$ cat src/rtl/i2c_arb2202.sv
// Two-client round-robin arbiter and transaction sequencer in front of one i2c_ctrl2202 master.
// Optional per-transaction watchdog: define I2C_ARB_TIMEOUT_EN (limit set by TIMEOUT_CYC).

module i2c_arb2202 #(
  parameter int TIMEOUT_CYC = 64
) (
  input  logic        i_cclk,
  input  logic        i_rst,
  input  logic [1:0]  i_req,
  input  logic [1:0]  i_rd,
  input  logic [13:0] i_addr,
  input  logic [15:0] i_wdata,
  output logic [1:0]  o_gnt,
  output logic [1:0]  o_done,
  output logic [1:0]  o_err,
  output logic [7:0]  o_rdata,
  output logic        o_m_start,
  output logic        o_m_read,
  output logic [6:0]  o_m_address,
  output logic [7:0]  o_m_txdata,
  input  logic        i_m_busy,
  input  logic [7:0]  i_m_rxdata
);

  typedef enum logic [2:0] {
    IDLE    = 3'd0,
    LAUNCH  = 3'd1,
    ADDR_PH = 3'd2,
    DATA_PH = 3'd3,
    FINISH  = 3'd4
  } state_t;

  state_t     state_reg, state_next;
  logic       sel_reg;
  logic       last_reg;
  logic       busy_prev_reg;
  logic       m_read_reg;
  logic [6:0] m_address_reg;
  logic [7:0] m_txdata_reg;
  logic [7:0] rdata_reg;

  logic       pick;
  logic       req_any;
  logic       busy_fall;
  logic       timeout;
  logic       err_flag;
  logic       rdata_load;
  logic [1:0] sel_onehot;
  logic [6:0] addr_arr  [2];
  logic [7:0] wdata_arr [2];

  if ((TIMEOUT_CYC < 2) || (TIMEOUT_CYC > 255)) begin : g_bad_timeout
    $error("i2c_arb2202: TIMEOUT_CYC must lie within 2..255");
  end

  for (genvar gi = 0; gi < 2; gi++) begin : g_client
    assign addr_arr[gi]  = i_addr[7*gi +: 7];
    assign wdata_arr[gi] = i_wdata[8*gi +: 8];
  end

  // On a tie the client that was not served last wins.
  always_comb begin
    pick = 1'b0;
    case (i_req)
      2'b01:   pick = 1'b0;
      2'b10:   pick = 1'b1;
      2'b11:   pick = ~last_reg;
      default: pick = 1'b0;
    endcase
  end

  assign req_any    = |i_req;
  assign busy_fall  = busy_prev_reg & ~i_m_busy;
  assign sel_onehot = {sel_reg, ~sel_reg};
  assign rdata_load = (state_reg == FINISH) && m_read_reg && !err_flag;

`ifdef I2C_ARB_TIMEOUT_EN
  localparam logic [7:0] WDOG_LIMIT = 8'(TIMEOUT_CYC - 1);

  logic [7:0] wdog_reg;
  logic       err_flag_reg;

  // Counter value including the current cycle is compared, so FINISH lands TIMEOUT_CYC cycles after LAUNCH.
  assign timeout  = ((wdog_reg + 8'd1) == WDOG_LIMIT);
  assign err_flag = err_flag_reg;

  always_ff @(posedge i_cclk) begin
    if (i_rst) begin
      wdog_reg     <= 8'd0;
      err_flag_reg <= 1'b0;
    end else begin
      case (state_reg)
        LAUNCH: begin
          wdog_reg     <= 8'd0;
          err_flag_reg <= 1'b0;
        end
        ADDR_PH, DATA_PH: begin
          wdog_reg <= wdog_reg + 8'd1;
          if (timeout && !busy_fall) begin
            err_flag_reg <= 1'b1;
          end
        end
        default: ;
      endcase
    end
  end
`else
  assign timeout  = 1'b0;
  assign err_flag = 1'b0;
`endif

  always_ff @(posedge i_cclk) begin
    if (i_rst) begin
      state_reg <= IDLE;
    end else begin
      state_reg <= state_next;
    end
  end

  // A busy edge always takes precedence over a watchdog expiry in the same cycle.
  always_comb begin
    state_next = state_reg;
    case (state_reg)
      IDLE:    if (req_any) state_next = LAUNCH;
      LAUNCH:  state_next = ADDR_PH;
      ADDR_PH: begin
        if (busy_fall)    state_next = DATA_PH;
        else if (timeout) state_next = FINISH;
      end
      DATA_PH: if (busy_fall || timeout) state_next = FINISH;
      FINISH:  state_next = IDLE;
      default: state_next = IDLE;
    endcase
  end

  always_comb begin
    o_gnt     = 2'b00;
    o_done    = 2'b00;
    o_err     = 2'b00;
    o_m_start = 1'b0;
    if (state_reg != IDLE) begin
      o_gnt = sel_onehot;
    end
    if (state_reg == LAUNCH) begin
      o_m_start = 1'b1;
    end
    if (state_reg == FINISH) begin
      if (err_flag) o_err  = sel_onehot;
      else          o_done = sel_onehot;
    end
  end

  // Read byte is forwarded during FINISH so it is valid alongside the done pulse.
  assign o_rdata     = rdata_load ? i_m_rxdata : rdata_reg;
  assign o_m_read    = m_read_reg;
  assign o_m_address = m_address_reg;
  assign o_m_txdata  = m_txdata_reg;

  always_ff @(posedge i_cclk) begin
    if (i_rst) begin
      sel_reg       <= 1'b0;
      last_reg      <= 1'b1;
      busy_prev_reg <= 1'b0;
      m_read_reg    <= 1'b0;
      m_address_reg <= 7'd0;
      m_txdata_reg  <= 8'd0;
      rdata_reg     <= 8'd0;
    end else begin
      busy_prev_reg <= (state_reg == LAUNCH) ? 1'b0 : i_m_busy;
      if ((state_reg == IDLE) && req_any) begin
        sel_reg       <= pick;
        m_read_reg    <= i_rd[pick];
        m_address_reg <= addr_arr[pick];
        m_txdata_reg  <= wdata_arr[pick];
      end
      if (state_reg == FINISH) begin
        last_reg <= sel_reg;
      end
      if (rdata_load) begin
        rdata_reg <= i_m_rxdata;
      end
    end
  end

endmodule
$ cat config.mk
export PLATFORM = ihp-sg13g2
export DESIGN_NAME = i2c_arb2202
export DESIGN_NICKNAME = d
export VERILOG_FILES = /design/src/rtl/i2c_arb2202.sv
export SDC_FILE = /design/constraint.sdc
export NUM_CORES = 1
export LEC_CHECK = 0
export BUFFER_PORTS_ARGS = -buffer_cell sg13g2_buf_4
export CAP_MARGIN = 40
export CORE_MARGIN = 24
export CORE_UTILIZATION = 54
export DETAILED_ROUTE_END_ITERATION = 10
export PLACE_DENSITY = 0.95
export SLEW_MARGIN = 20
export SYNTH_ARGS = -nofsm -noshare
export SYNTH_HDL_FRONTEND = slang
export SYNTH_SLANG_ARGS = --single-unit
$ cat constraint.sdc
create_clock -name i_cclk -period 1.5 [get_ports i_cclk]
set_input_delay 0.15 -clock i_cclk [delete_from_list [all_inputs] [get_ports i_cclk]]
set_output_delay 0.15 -clock i_cclk [all_outputs]
set_load 0.02 [all_outputs]
### Yosys cells after proc, flatten, opt, wreduce, memory -nomap -nowiden

Cells that the tools add are included.

* register bits after elaboration: 30
* bits in latches: 0
* bits in writable memories: 0
* bits in read-only memories: 0
* bits of input ports: 45
* output and inout bits: 31
* logic and storage cells: 48
* memories: 0

* $add $sub $neg: 0
* multipliers: 0
* divide/modulo/power cells: 0
* magnitude comparators: 2
* eq/ne operators: 9
* shifts and indexed selects: 0
* muxes and demuxes: 17
* bitwise gates (word level): 5
* reductions and logical operators: 7

Operators with widths (count)
* $mux 8: 4
* $mux 7: 3
* $pmux 3 s4: 1
* $mux 3: 3
* $eq 3x2->1 const B: 2
* $ne 2x2->1 const B: 3
* $eq 2x2->1 const B: 2
* $mux 2: 2
* $reduce_or 2->1: 2
* $eq 3x1->1 const B: 1
* $eq 3x3->1 const B: 1
* $logic_not 3->1: 1
* $mux 1: 3
* $not 1->1: 3
* $reduce_and 3->1: 1
* $reduce_bool 3->1: 1
* $ge 2x2->1 const B: 1
* $logic_and 1x1->1: 2
* $lt 1x2->1 const B: 1
* $not 1->2: 1
* $pmux 1 s2: 1
* $and 1x1->1: 1

### Longest topological paths before layout

Gate-level depths: netlist of the first run.

* word-level depth: 6
* gate-level depth with buffers: 6
* depth with buffers taken out: 3

### Worst setup path before layout of the first run

No wires, ideal clock.

* path type: flip-flop to output port
* start point: register state_reg[1]
* end point: output port o_rdata[0]
* data arrival time: 884 ps
* data required time: 1350 ps
* setup slack: 466 ps
* stages on the path, launching flop included: 7
* path buffers: 3
* path through: dfrbpq_1 -> buf_4 -> nor2_2 -> and3_1 -> buf_4 -> buf_8 -> mux2_1

* word-level cells in the longest chain between the ends: 3

RTL lines
* start: declaration: RTL line 33 `state_t state_reg, state_next;`
* start signal: assignment: RTL line 116 `state_reg <= state_next;`
* $eq 3x3->1: RTL line 75 `assign rdata_load = (state_reg == FINISH) && m_read_reg && !err_flag;`
* $logic_and 1x1->1: RTL line 75
* $mux 8
* end: declaration: RTL line 16 `output logic [7:0] o_rdata,`

Every way passes these cells.

### Worst setup path after layout of the first run

* start point: register state_reg[0]
* end point: output port o_rdata[1]

The elaborated chain is that of the path after synthesis.

==> results by group, run 1 <==
Run status
  • Outcome: completed

Floorplanning
  • IO Count: 76
  • Num rows: 19
  • Initial Util: roughly 57%
  • Total core area: approximately 5400 um^2
  • Tap Count: 0
  • DIE AREA: 15,300 um^2
  • Die height: 124 um
  • Die span in x: between 100 and 150 um

Drt
  • Via density: 5.44
  • Metal4 wire len: ~400 um
  • DR WL/cell: ~25 um
  • Initial drt markers: between 100 and 150
  • Metal2 Routed Length: between 4000 and 5000 um
  • Drt drc: 0
  • DR top layer: Metal4
  • ANT nets after route: 0
  • DRT Pass-1 Iters: 4
  • Vias: 1,622
  • Routed Wire Length: between 7000 and 8000 um
  • Metal3 routed WL: ~3100 um

Worst setup path
  • Worst r2r src: state_reg[1]$_SDFFE_PP0P_
  • Arrival time worst endpoint: approximately 1.2 ns
  • Stages on worst setup path: 5
  • Worst Path Buf+Inv: 2
  • Crit path kind: register to primary output
  • Critical Path RT: about 1.4 ns
  • Critical Path Sink Type: primary output
  • Worst R2R End: o_m_txdata[2]$_SDFFE_PP0P_
  • R2R setup slack: about 0.34 ns
  • CP max stage delay: roughly 0.26 ns
  • Crit-path cells: nor2_2 > and3_2 > buf_1 > mux2_1 > buf_4
  • Worst path slowest cell: dfrbpq_1
  • CP top delay family: simple AND/OR/NAND/NOR gates
  • Startpoint types: register
  • Worst-case reg-to-reg path depth: 5
  • Max FO, Critical Path: 8

Timing
  • Fin crit share: between 90% and 100%
  • Slew @ Worst Pin: 0.176 ns
  • Final Hold Vio Count: 0
  • Slew Limit Fails: 0
  • Setup TNS: 0 ns
  • Min Hold Slack: about 0.084 ns
  • Pins over their fanout limit: 0
  • Min setup slack post-route: approximately 0.11 ns
  • Fin crit period: 1.39 ns
  • Slew HR: around 93%
  • Setup violations, final: 0
  • RSZ-0062 raised after global routing: no
  • Clk_skew: approximately 0.0031 ns
  • Fmax: ~720 MHz

Cells and area
  • Share of post-route cells with drive strength above 1: around 30%
  • P&R area growth vs syn: 44.0%
  • Ant diodes: 0
  • Util after Layout: around 82%
  • Final nets: approximately 340
  • Fill count: 204

Placement
  • GPL Wtd Cong: 0.571
  • Worst slack, placed: around 0.27 ns
  • IO Port Bufs: 73
  • Final HPWL DP: around 6000 um

GRT
  • Grt ovf: 0
  • Initial antenna violation count: 0
  • Vias in the first global route: between 1,500 and 2,000
  • First-pass GRT wire length: between 10,000 and 15,000 um
  • Pin count of the biggest net entering global routing: 9
  • GRT Util Overall: about 6.9%

Clock network
  • Skew-Pair Late Insertion Delay: 0.22 ns
  • Reg clk slew, reported paths: approximately 0.040 ns
  • TritonCTS Buffers: 9
  • CTS sink count: 30
  • CTS tree: done
  • Clock Path Buffers: 2
  • H-tree depth: 3
  • Root Buffer: buf_4
  • Post-CTS Hold Buffers: 0

Logic synthesis
  • Yosys warns: 1
  • Cell area after synthesis: around 3100 um^2
  • Top cell type's share of synthesized area: about 47%
  • Synthesized area per cell: 17.2 um^2
  • Mapped Cells: roughly 180
  • Top cells by count, synth: 30 x dfrbpq_1, 19 x inv_1, 19 x nand2b_1, 17 x mux2_1, 17 x nor2b_1
  • Most numerous cell in the Yosys netlist: dfrbpq_1
  • Synth area leaders: dfrbpq_1 47%, mux2_1 9.9%, a221oi_1 7.5%
  • Distinct cells, synth: 27
  • Yosys reg bits: 30
  • Synth Flop Type: dfrbpq_1
  • Area leader, netlist: dfrbpq_1
  • Sequential cell area fraction in the yosys report: 47.3%

Power and ir drop
  • Power, Total: 2000 uW
  • Lkg Pwr: a little under 0.1 uW
  • PwrDens: about 450 nW/um^2
  • Worst VDD drop: 0.00358 V

Min path
  • Hold WC Path Type: input port to register
  • Min-Delay Path Depth: 3
  • Endpoint, Worst Hold: busy_prev_reg$_SDFF_PP0_
  • Min-Delay Startpoint: i_m_busy

Flow run
  • MaxCap Viol Count: 0
## area by class of cell
class	instances	area (um^2)	share of cell area, %
clock buffers	9	131	2.92
clock inverters	2	10.9	0.243
inverters	19	103	2.31
multi-input cells	113	1320	29.5
flip-flops and latches	30	1470	32.8
tie cells	32	232	5.18
repair buffers	93	1210	27.1
## through the flow
stage	std cells	instance area, um^2
after CTS	296	4470
after global routing	298	4480
after floorplan	211	3330
final	298	4480
after detailed placement	285	4320
after global placement	285	4320
## routing by layer
metal	GRT usage, %	vias to the layer above
Metal1	-	856
Metal2	18.4	713
Metal3	10.1	53
Metal4	0	0
Metal5	0	-
## repair_timing
item,in CTS,in global routing
pin swaps,0,1
setup buffers,0,2
resized for setup,1,0
endpoints found under the setup margin,2,6
## report_power, final
group | switching, uW | internal (uW)
Combinational | 180 | 198
Sequential | 33.0 | 1180
Clock | 191 | 223
Total | 404 | 1600
## kinds of logic after synthesis
family	Yosys count	synth area share, %
and+or+nand+nor	76	23.9
buffers and inverters	36	9.80
DFF	30	47.3
AOI/OAI and AO/OA	20	8.63
muxes	17	9.92
other	2	0.467
## cell usage in the layout, fill, tap and decap left out, drive strengths merged, types with 3 or more instances in the layout
cell type  count
buf          102
dfrbpq        30
tiehi         30
inv           21
nand2b        19
nor2b         18
mux2          17
nor4          16
a221oi        16
nor2           5
nand2          4
and3           4
nor3           4
a21oi          3
## worst register-to-register path: cells and delay by family, from the launching register on
| kind | cells | stage delay [ns] |
|---|---|---|
| AND/OR/NAND/NOR | 2 | 0.37 |
| buffers and inverters | 2 | 0.34 |
| flip-flops | 1 | 0.19 |
| AO/OA/AOI/OAI | 1 | 0.12 |
## worst max-delay path by stage
stage	start	slack [ns]	to
finish	state_reg[0]$_SDFFE_PP0P_	0.11	o_rdata[1]
global route	state_reg[0]$_SDFFE_PP0P_	0.03	o_rdata[1]
CTS	state_reg[0]$_SDFFE_PP0P_	0.03	o_rdata[4]
detailed placement	state_reg[0]$_SDFFE_PP0P_	0.27	o_rdata[4]
global placement	state_reg[0]$_SDFFE_PP0P_	0.31	o_rdata[3]
floorplan	state_reg[1]$_SDFFE_PP0P_	0.47	o_rdata[0]
No activity file was read; power rests on OpenSTA's default activity.
==> run 2, diff against run 1 <==
--- a/config.mk
+++ b/config.mk
@@ -5,12 +5,14 @@
 export SDC_FILE = /design/constraint.sdc
 export NUM_CORES = 1
 export LEC_CHECK = 0
+export ABC_AREA = 1
 export BUFFER_PORTS_ARGS = -buffer_cell sg13g2_buf_4
 export CAP_MARGIN = 40
+export CORE_ASPECT_RATIO = 0.7
 export CORE_MARGIN = 24
-export CORE_UTILIZATION = 54
+export CORE_UTILIZATION = 40
 export DETAILED_ROUTE_END_ITERATION = 10
-export PLACE_DENSITY = 0.95
+export PLACE_DENSITY = 0.77
 export SLEW_MARGIN = 20
 export SYNTH_ARGS = -nofsm -noshare
 export SYNTH_HDL_FRONTEND = slang
==> run 2 against run 1 <==
Clock-buffer cell count is the same. Setup slack improved by 0.086 ns. Fmax increased by 6.6%. Power increased by 31%. Via count decreased by 7.4%. Register-to-register slack worse by 0.02 ns. Worst hold slack lost 0.0055 ns. Non-clock buffer count shrank 7. Routed wire length is 8.1% lower. Sequential share of layout area increased by 1.8 points. Largest cell class unchanged.
==> results by group, run 2 <==
Timing
  • RSZ-0062 raised after global routing: no
  • Clk_skew: 0.00343 ns
  • Slew @ Worst Pin: between 0.15 and 0.2 ns
  • Fmax: between 700 and 800 MHz
  • Slew Limit Fails: 0
  • Slew HR: slightly above 90%
  • Fin crit share: 86.8%
  • Setup violations, final: 0
  • Fin crit period: ~1.3 ns
  • Final Hold Vio Count: 0
  • Setup TNS: 0 ns
  • Pins over their fanout limit: 0

Cells and area
  • Share of post-route cells with drive strength above 1: between 20% and 30%
  • P&R area growth vs syn: 50.1%
  • Util after Layout: 65.9%
  • Commonest non-fill, non-tap cell in the layout: buf_4
  • Final cell count without fillers: between 300 and 400
  • Most frequent cells in the layout: 82 x buf_4, 40 x nand2_1, 35 x a21oi_1
  • Design area: between 4000 and 5000 um^2
  • Final nets: approximately 360
  • Ant diodes: 0

Placement
  • GPL Wtd Cong: 0.537
  • Post-DP Area: 4100 um^2
  • Final HPWL DP: approximately 6000 um
  • IO Port Bufs: 73
  • Dpl cells: 301

GRT
  • GRT Util Overall: under 10%
  • First-pass GRT wire length: 10,500 um
  • Initial antenna violation count: 0
  • Pin count of the biggest net entering global routing: 9
  • Metal3 usage: just under 9%
  • Grt peak-use layer: Metal2
  • Grt ovf: 0
  • Metal2 Use GR: 13.9%
  • Vias in the first global route: 1,564
  • Grt Metal4 use: 0%

Clock network
  • Reg clk slew, reported paths: 0.04 ns
  • TritonCTS Buffers: 9
  • Clock Path Buffers: 2
  • Root Buffer: buf_4
  • Number of setup buffers added after CTS: 0
  • H-tree depth: 3
  • Post-CTS Hold Buffers: 0
  • CTS tree: done
  • Cts repair resizes: 0
  • CTS sink count: 30
  • Skew-Pair Late Insertion Delay: between 0.2 and 0.25 ns

Run status
  • Outcome: completed

Logic synthesis
  • Yosys warns: 1
  • Sequential cell area fraction in the yosys report: approximately half
  • Top cells by count, synth: 40 x nand2_1, 35 x a21oi_1, 30 x dfrbpq_1, 24 x nand2b_1, 17 x inv_1
  • Most numerous cell in the Yosys netlist: nand2_1
  • Synthesized area per cell: 14.5 um^2
  • Mapped Cells: 195
  • Yosys reg bits: 30
  • Cell area after synthesis: between 2000 and 3000 um^2
  • Distinct cells, synth: 19
  • Synth Flop Type: dfrbpq_1
  • Synth area leaders: dfrbpq_1 52%, a21oi_1 11%, nand2_1 10%
  • Area leader, netlist: dfrbpq_1
  • Top cell type's share of synthesized area: just over 50%

Floorplanning
  • DIE AREA: roughly 18,000 um^2
  • Initial Util: 43.9%
  • Die span in x: between 100 and 150 um
  • IO Count: 76
  • Tap Count: 0
  • Die height: approximately 120 um
  • Num rows: 17
  • Total core area: 6450 um^2

Power and ir drop
  • PwrDens: 616 nW/um^2
  • Worst VDD drop: about 0.0078 V
  • Clock power frac: ~16%
  • Gate power share: 31.2%
  • Lkg Pwr: approximately 0.17 uW
  • Seq pwr share: approximately 53%
  • Power, Total: between 2000 and 3000 uW
  • Sw power: approximately 690 uW
  • Internal power: between 1500 and 2000 uW
  • Switching share of total power: 26.3%

Worst setup path
  • Max FO, Critical Path: 8
  • Startpoint types: register
  • Crit path kind: register to primary output
  • Critical Path Sink Type: primary output
  • Critical Path RT: approximately 1.4 ns
  • Arrival time worst endpoint: 1.15 ns

Drt
  • Initial drt markers: 84
  • Vias: around 1,500
  • Routed Wire Length: between 6000 and 7000 um
  • Drt drc: 0
  • ANT nets after route: 0
  • Via density: 4.81
  • DR WL/cell: 22.1 um
  • DRT Pass-1 Iters: 4

Flow run
  • MaxCap Viol Count: 0

Min path
  • Hold WC Path Type: input port to register
## run 2: through the flow
step / worst slack (ns) / hold slack (ns)
floorplan: 0.578 / 0.203
global placement: 0.436 / 0.305
detailed placement: 0.345 / 0.306
CTS: 0.187 / 0.0683
global route: 0.0641 / 0.0584
finish: 0.199 / 0.0782
## run 2: power by group through the flow
| stage | Sequential [uW] | Clock (uW) | Combinational (uW) |
|---|---|---|---|
| final | 1390 | 411 | 817 |
| after global routing | 1400 | 457 | 895 |
| after CTS | 1390 | 421 | 824 |
| after detailed placement | 1400 | 0 | 820 |
| after global placement | 1400 | 0 | 812 |
| after floorplan | 1460 | 0 | 398 |
## run 2: worst paths after layout
path / to / from / depth (start not counted) / slack [ns]
worst max-delay path: o_rdata[0] / state_reg[2]$_SDFFE_PP0P_ / 7 / 0.20
worst min-delay path: state_reg[1]$_SDFFE_PP0P_ / i_rst / 2 / 0.08
worst max register to register: o_m_txdata[5]$_SDFFE_PP0P_ / state_reg[0]$_SDFFE_PP0P_ / 7 / 0.32
worst min register to register: last_reg$_SDFFE_PP1P_ / last_reg$_SDFFE_PP1P_ / 2 / 0.32
## run 2: per-layer routing
layer / vias up / wire length [um]
Metal1: 841 / -
Metal2: 622 / 3560
Metal5: - / 0
Metal4: 0 / 233
Metal3: 39 / 3100
## run 2: kinds of logic after synthesis
logic type / count (synthesis) / share of synthesized area, %
simple gates: 92 / 26.8
other cells: 2 / 0.513
flops: 30 / 52.0
buf+inv: 28 / 6.93
compound gates: 43 / 13.8
## run 2: worst max-delay path, cell delays in order (launching register included)
cell and delay [ns]:
dfrbpq_1 0.21, inv_1 0.06, nor3_2 0.12, nand2_2 0.07, buf_1 0.15, o21ai_1 0.16, inv_1 0.06, buf_4 0.09
## run 2: layout make-up
cell class / instances / area [um^2]
repair buffers: 86 / 1150
tie cells: 32 / 232
clock inverters: 2 / 10.9
clock buffers: 9 / 131
flip-flops and latches: 30 / 1470
fillers: 343 / 2200
inverters: 18 / 99.8
multi-input cells: 135 / 1150
==> run 3, diff against run 2 <==
--- a/config.mk
+++ b/config.mk
@@ -11,9 +11,10 @@
 export CORE_ASPECT_RATIO = 0.7
 export CORE_MARGIN = 24
 export CORE_UTILIZATION = 40
+export CTS_BUF_LIST = sg13g2_buf_16
 export DETAILED_ROUTE_END_ITERATION = 10
 export PLACE_DENSITY = 0.77
-export SLEW_MARGIN = 20
+export SLEW_MARGIN = 5
 export SYNTH_ARGS = -nofsm -noshare
 export SYNTH_HDL_FRONTEND = slang
 export SYNTH_SLANG_ARGS = --single-unit
==> run 3 against run 2 <==
Fmax rose by 5.8%. Register-to-register slack barely moved. Cell count did not move. Via count fell by 1.1%. Worst hold slack improved by 0.067 ns. Flip-flop and latch count did not move. Utilization rose by 4.3 points. Clock power rose to 2.8 times the previous value. First-iteration DRC count fell by 15%. Largest cell class unchanged.
==> results by group, run 3 (synthesis gave the netlist of run 2 again) <==
Worst setup path
  • Startpoint types: register
  • Critical Path RT: roughly 1.4 ns
  • Worst r2r src: state_reg[0]$_SDFFE_PP0P_
  • Worst path slowest cell: dfrbpq_1
  • Critical Path Source: state_reg[2]$_SDFFE_PP0P_
  • Worst R2R End: o_m_txdata[3]$_SDFFE_PP0P_
  • CP max stage delay: approximately 0.21 ns
  • Max FO, Critical Path: 8
  • Arrival time worst endpoint: 1.08 ns
  • R2R setup slack: about 0.33 ns
  • CP dominant cell by count: inv_1
  • Crit-path cells: inv_1 > nor3_2 > nand2_2 > buf_1 > o21ai_1 > inv_1 > buf_4
  • CP top delay family: buffers and inverters
  • Worst Path Buf+Inv: 4
  • Critical Path Sink Type: primary output
  • Crit path kind: register to primary output
  • Worst-case reg-to-reg path depth: 7

Power and ir drop
  • PwrDens: 745 nW/um^2
  • Clock power frac: about 34%
  • Power, Total: ~3400 uW
  • Sw power: ~790 uW
  • Seq pwr share: 41.3%
  • Worst VDD drop: just under 0.008 V
  • Gate power share: roughly 24%
  • Switching share of total power: approximately a quarter
  • Lkg Pwr: about 0.16 uW
  • Internal power: 2580 uW

Drt
  • Routed Wire Length: between 6000 and 7000 um
  • Metal3 routed WL: a little over 3000 um
  • Drt drc: 0
  • DRT Pass-1 Iters: 4
  • ANT nets after route: 0
  • Via density: approximately 4.8
  • Metal4 wire len: roughly 170 um
  • Metal2 Routed Length: 3620 um
  • Initial drt markers: a little over 70
  • DR WL/cell: roughly 22 um
  • Vias: roughly 1,500

GRT
  • Vias in the first global route: about 1,600
  • GRT Util Overall: roughly 5.7%
  • First-pass GRT wire length: 10,700 um
  • Initial antenna violation count: 0
  • Grt ovf: 0
  • Pin count of the biggest net entering global routing: 9

Timing
  • Fin crit share: roughly 80%
  • Pins over their fanout limit: 0
  • RSZ-0062 raised after global routing: no
  • Slew HR: 93.4%
  • Final Hold Vio Count: 0
  • Clk_skew: about 0.0021 ns
  • Slew @ Worst Pin: between 0.15 and 0.2 ns
  • Setup violations, final: 0
  • Slew Limit Fails: 0
  • Fin crit period: around 1.2 ns
  • Setup TNS: 0 ns
  • Fmax: 813 MHz

Min path
  • Endpoint, Worst Hold: state_reg[1]$_SDFFE_PP0P_
  • Min-Delay Path Depth: 2
  • Hold WC Path Type: input port to register
  • Min-Delay Startpoint: i_rst

Flow run
  • MaxCap Viol Count: 0

Cells and area
  • P&R area growth vs syn: 59.9%
  • Share of post-route cells with drive strength above 1: roughly 28%
  • Design area: 4520 um^2
  • Fill count: 320
  • Final nets: between 300 and 400
  • Util after Layout: 70.2%
  • Commonest non-fill, non-tap cell in the layout: buf_4
  • Most frequent cells in the layout: 73 x buf_4, 40 x nand2_1, 35 x a21oi_1
  • Ant diodes: 0

Floorplanning
  • Tap Count: 0
  • Die span in x: between 100 and 150 um
  • Die height: 118 um
  • DIE AREA: roughly 18,000 um^2
  • Initial Util: 43.9%
  • Total core area: about 6400 um^2
  • IO Count: between 70 and 80
  • Num rows: 17

Clock network
  • Clock Path Buffers: 2
  • CTS sink count: 30
  • Skew-Pair Late Insertion Delay: 0.16 ns
  • Post-CTS Hold Buffers: 0
  • H-tree depth: 3
  • Cts repair resizes: 0
  • Root Buffer: buf_16
  • Number of setup buffers added after CTS: 0
  • TritonCTS Buffers: 9
  • Reg clk slew, reported paths: around 0.020 ns
  • CTS tree: done

Placement
  • Final HPWL DP: slightly below 6000 um
  • GPL Wtd Cong: around 0.54
  • IO Port Bufs: 73
  • Post-DP Area: just over 4000 um^2

Run status
  • Outcome: completed
run 3: cell types whose count changed in the layout (fill, tap and decap cells not counted):
| cell | delta |
|---|---|
| buf_16 | +9 |
| buf_4 | -9 |
run 3: routing by layer:
| layer | share of wire, % | GRT usage (%) |
|---|---|---|
| Metal2 | 52 | 14.2 |
| Metal5 | 0.072 | 0 |
| Metal3 | 45 | 9.09 |
| Metal4 | 2.5 | 0 |
run 3: worst max path at each step:
stage	endpoint	depth (start not counted)
after floorplan	o_rdata[0]	6
after global placement	o_m_txdata[1]$_SDFFE_PP0P_	7
final	o_rdata[0]	7
after detailed placement	o_m_txdata[3]$_SDFFE_PP0P_	7
after global routing	o_rdata[0]	7
after CTS	o_rdata[0]	7
run 3: final cells by class:
| class | count | area [um^2] | area share (%) |
|---|---|---|---|
| multi-input combinational | 135 | 1150 | 25.4 |
| tie | 32 | 232 | 5.13 |
| sequential | 30 | 1470 | 32.5 |
| clock inverter | 2 | 10.9 | 0.241 |
| inverter | 18 | 99.8 | 2.21 |
| clock buffer | 9 | 408 | 9.03 |
| timing repair buffer | 86 | 1150 | 25.5 |
run 3: worst register-to-register path: stages (launching register included):
cell      delay, ns
dfrbpq_1       0.22
nor3_2         0.17
nand2_2        0.14
buf_1          0.16
buf_1          0.16
nand2b_1       0.07
nand2_1        0.06
a21oi_1        0.07
run 3: power by group through the flow:
stage / clock network (uW) / logic (uW) / registers [uW]
final: 1160 / 816 / 1390
after global routing: 1210 / 896 / 1410
after CTS: 1170 / 824 / 1400
after detailed placement: 0 / 820 / 1400
after global placement: 0 / 812 / 1400
after floorplan: 0 / 398 / 1460
run 3: stage by stage:
stage | hold WS [ns] | cells | setup slack (ns)
3_5_place_dp | 0.306 | 301 | 0.345
5_1_grt | 0.133 | 312 | 0.147
3_3_place_gp | 0.305 | 301 | 0.436
2_1_floorplan | 0.203 | 225 | 0.578
6_report | 0.145 | 312 | 0.270
4_1_cts | 0.133 | 312 | 0.257
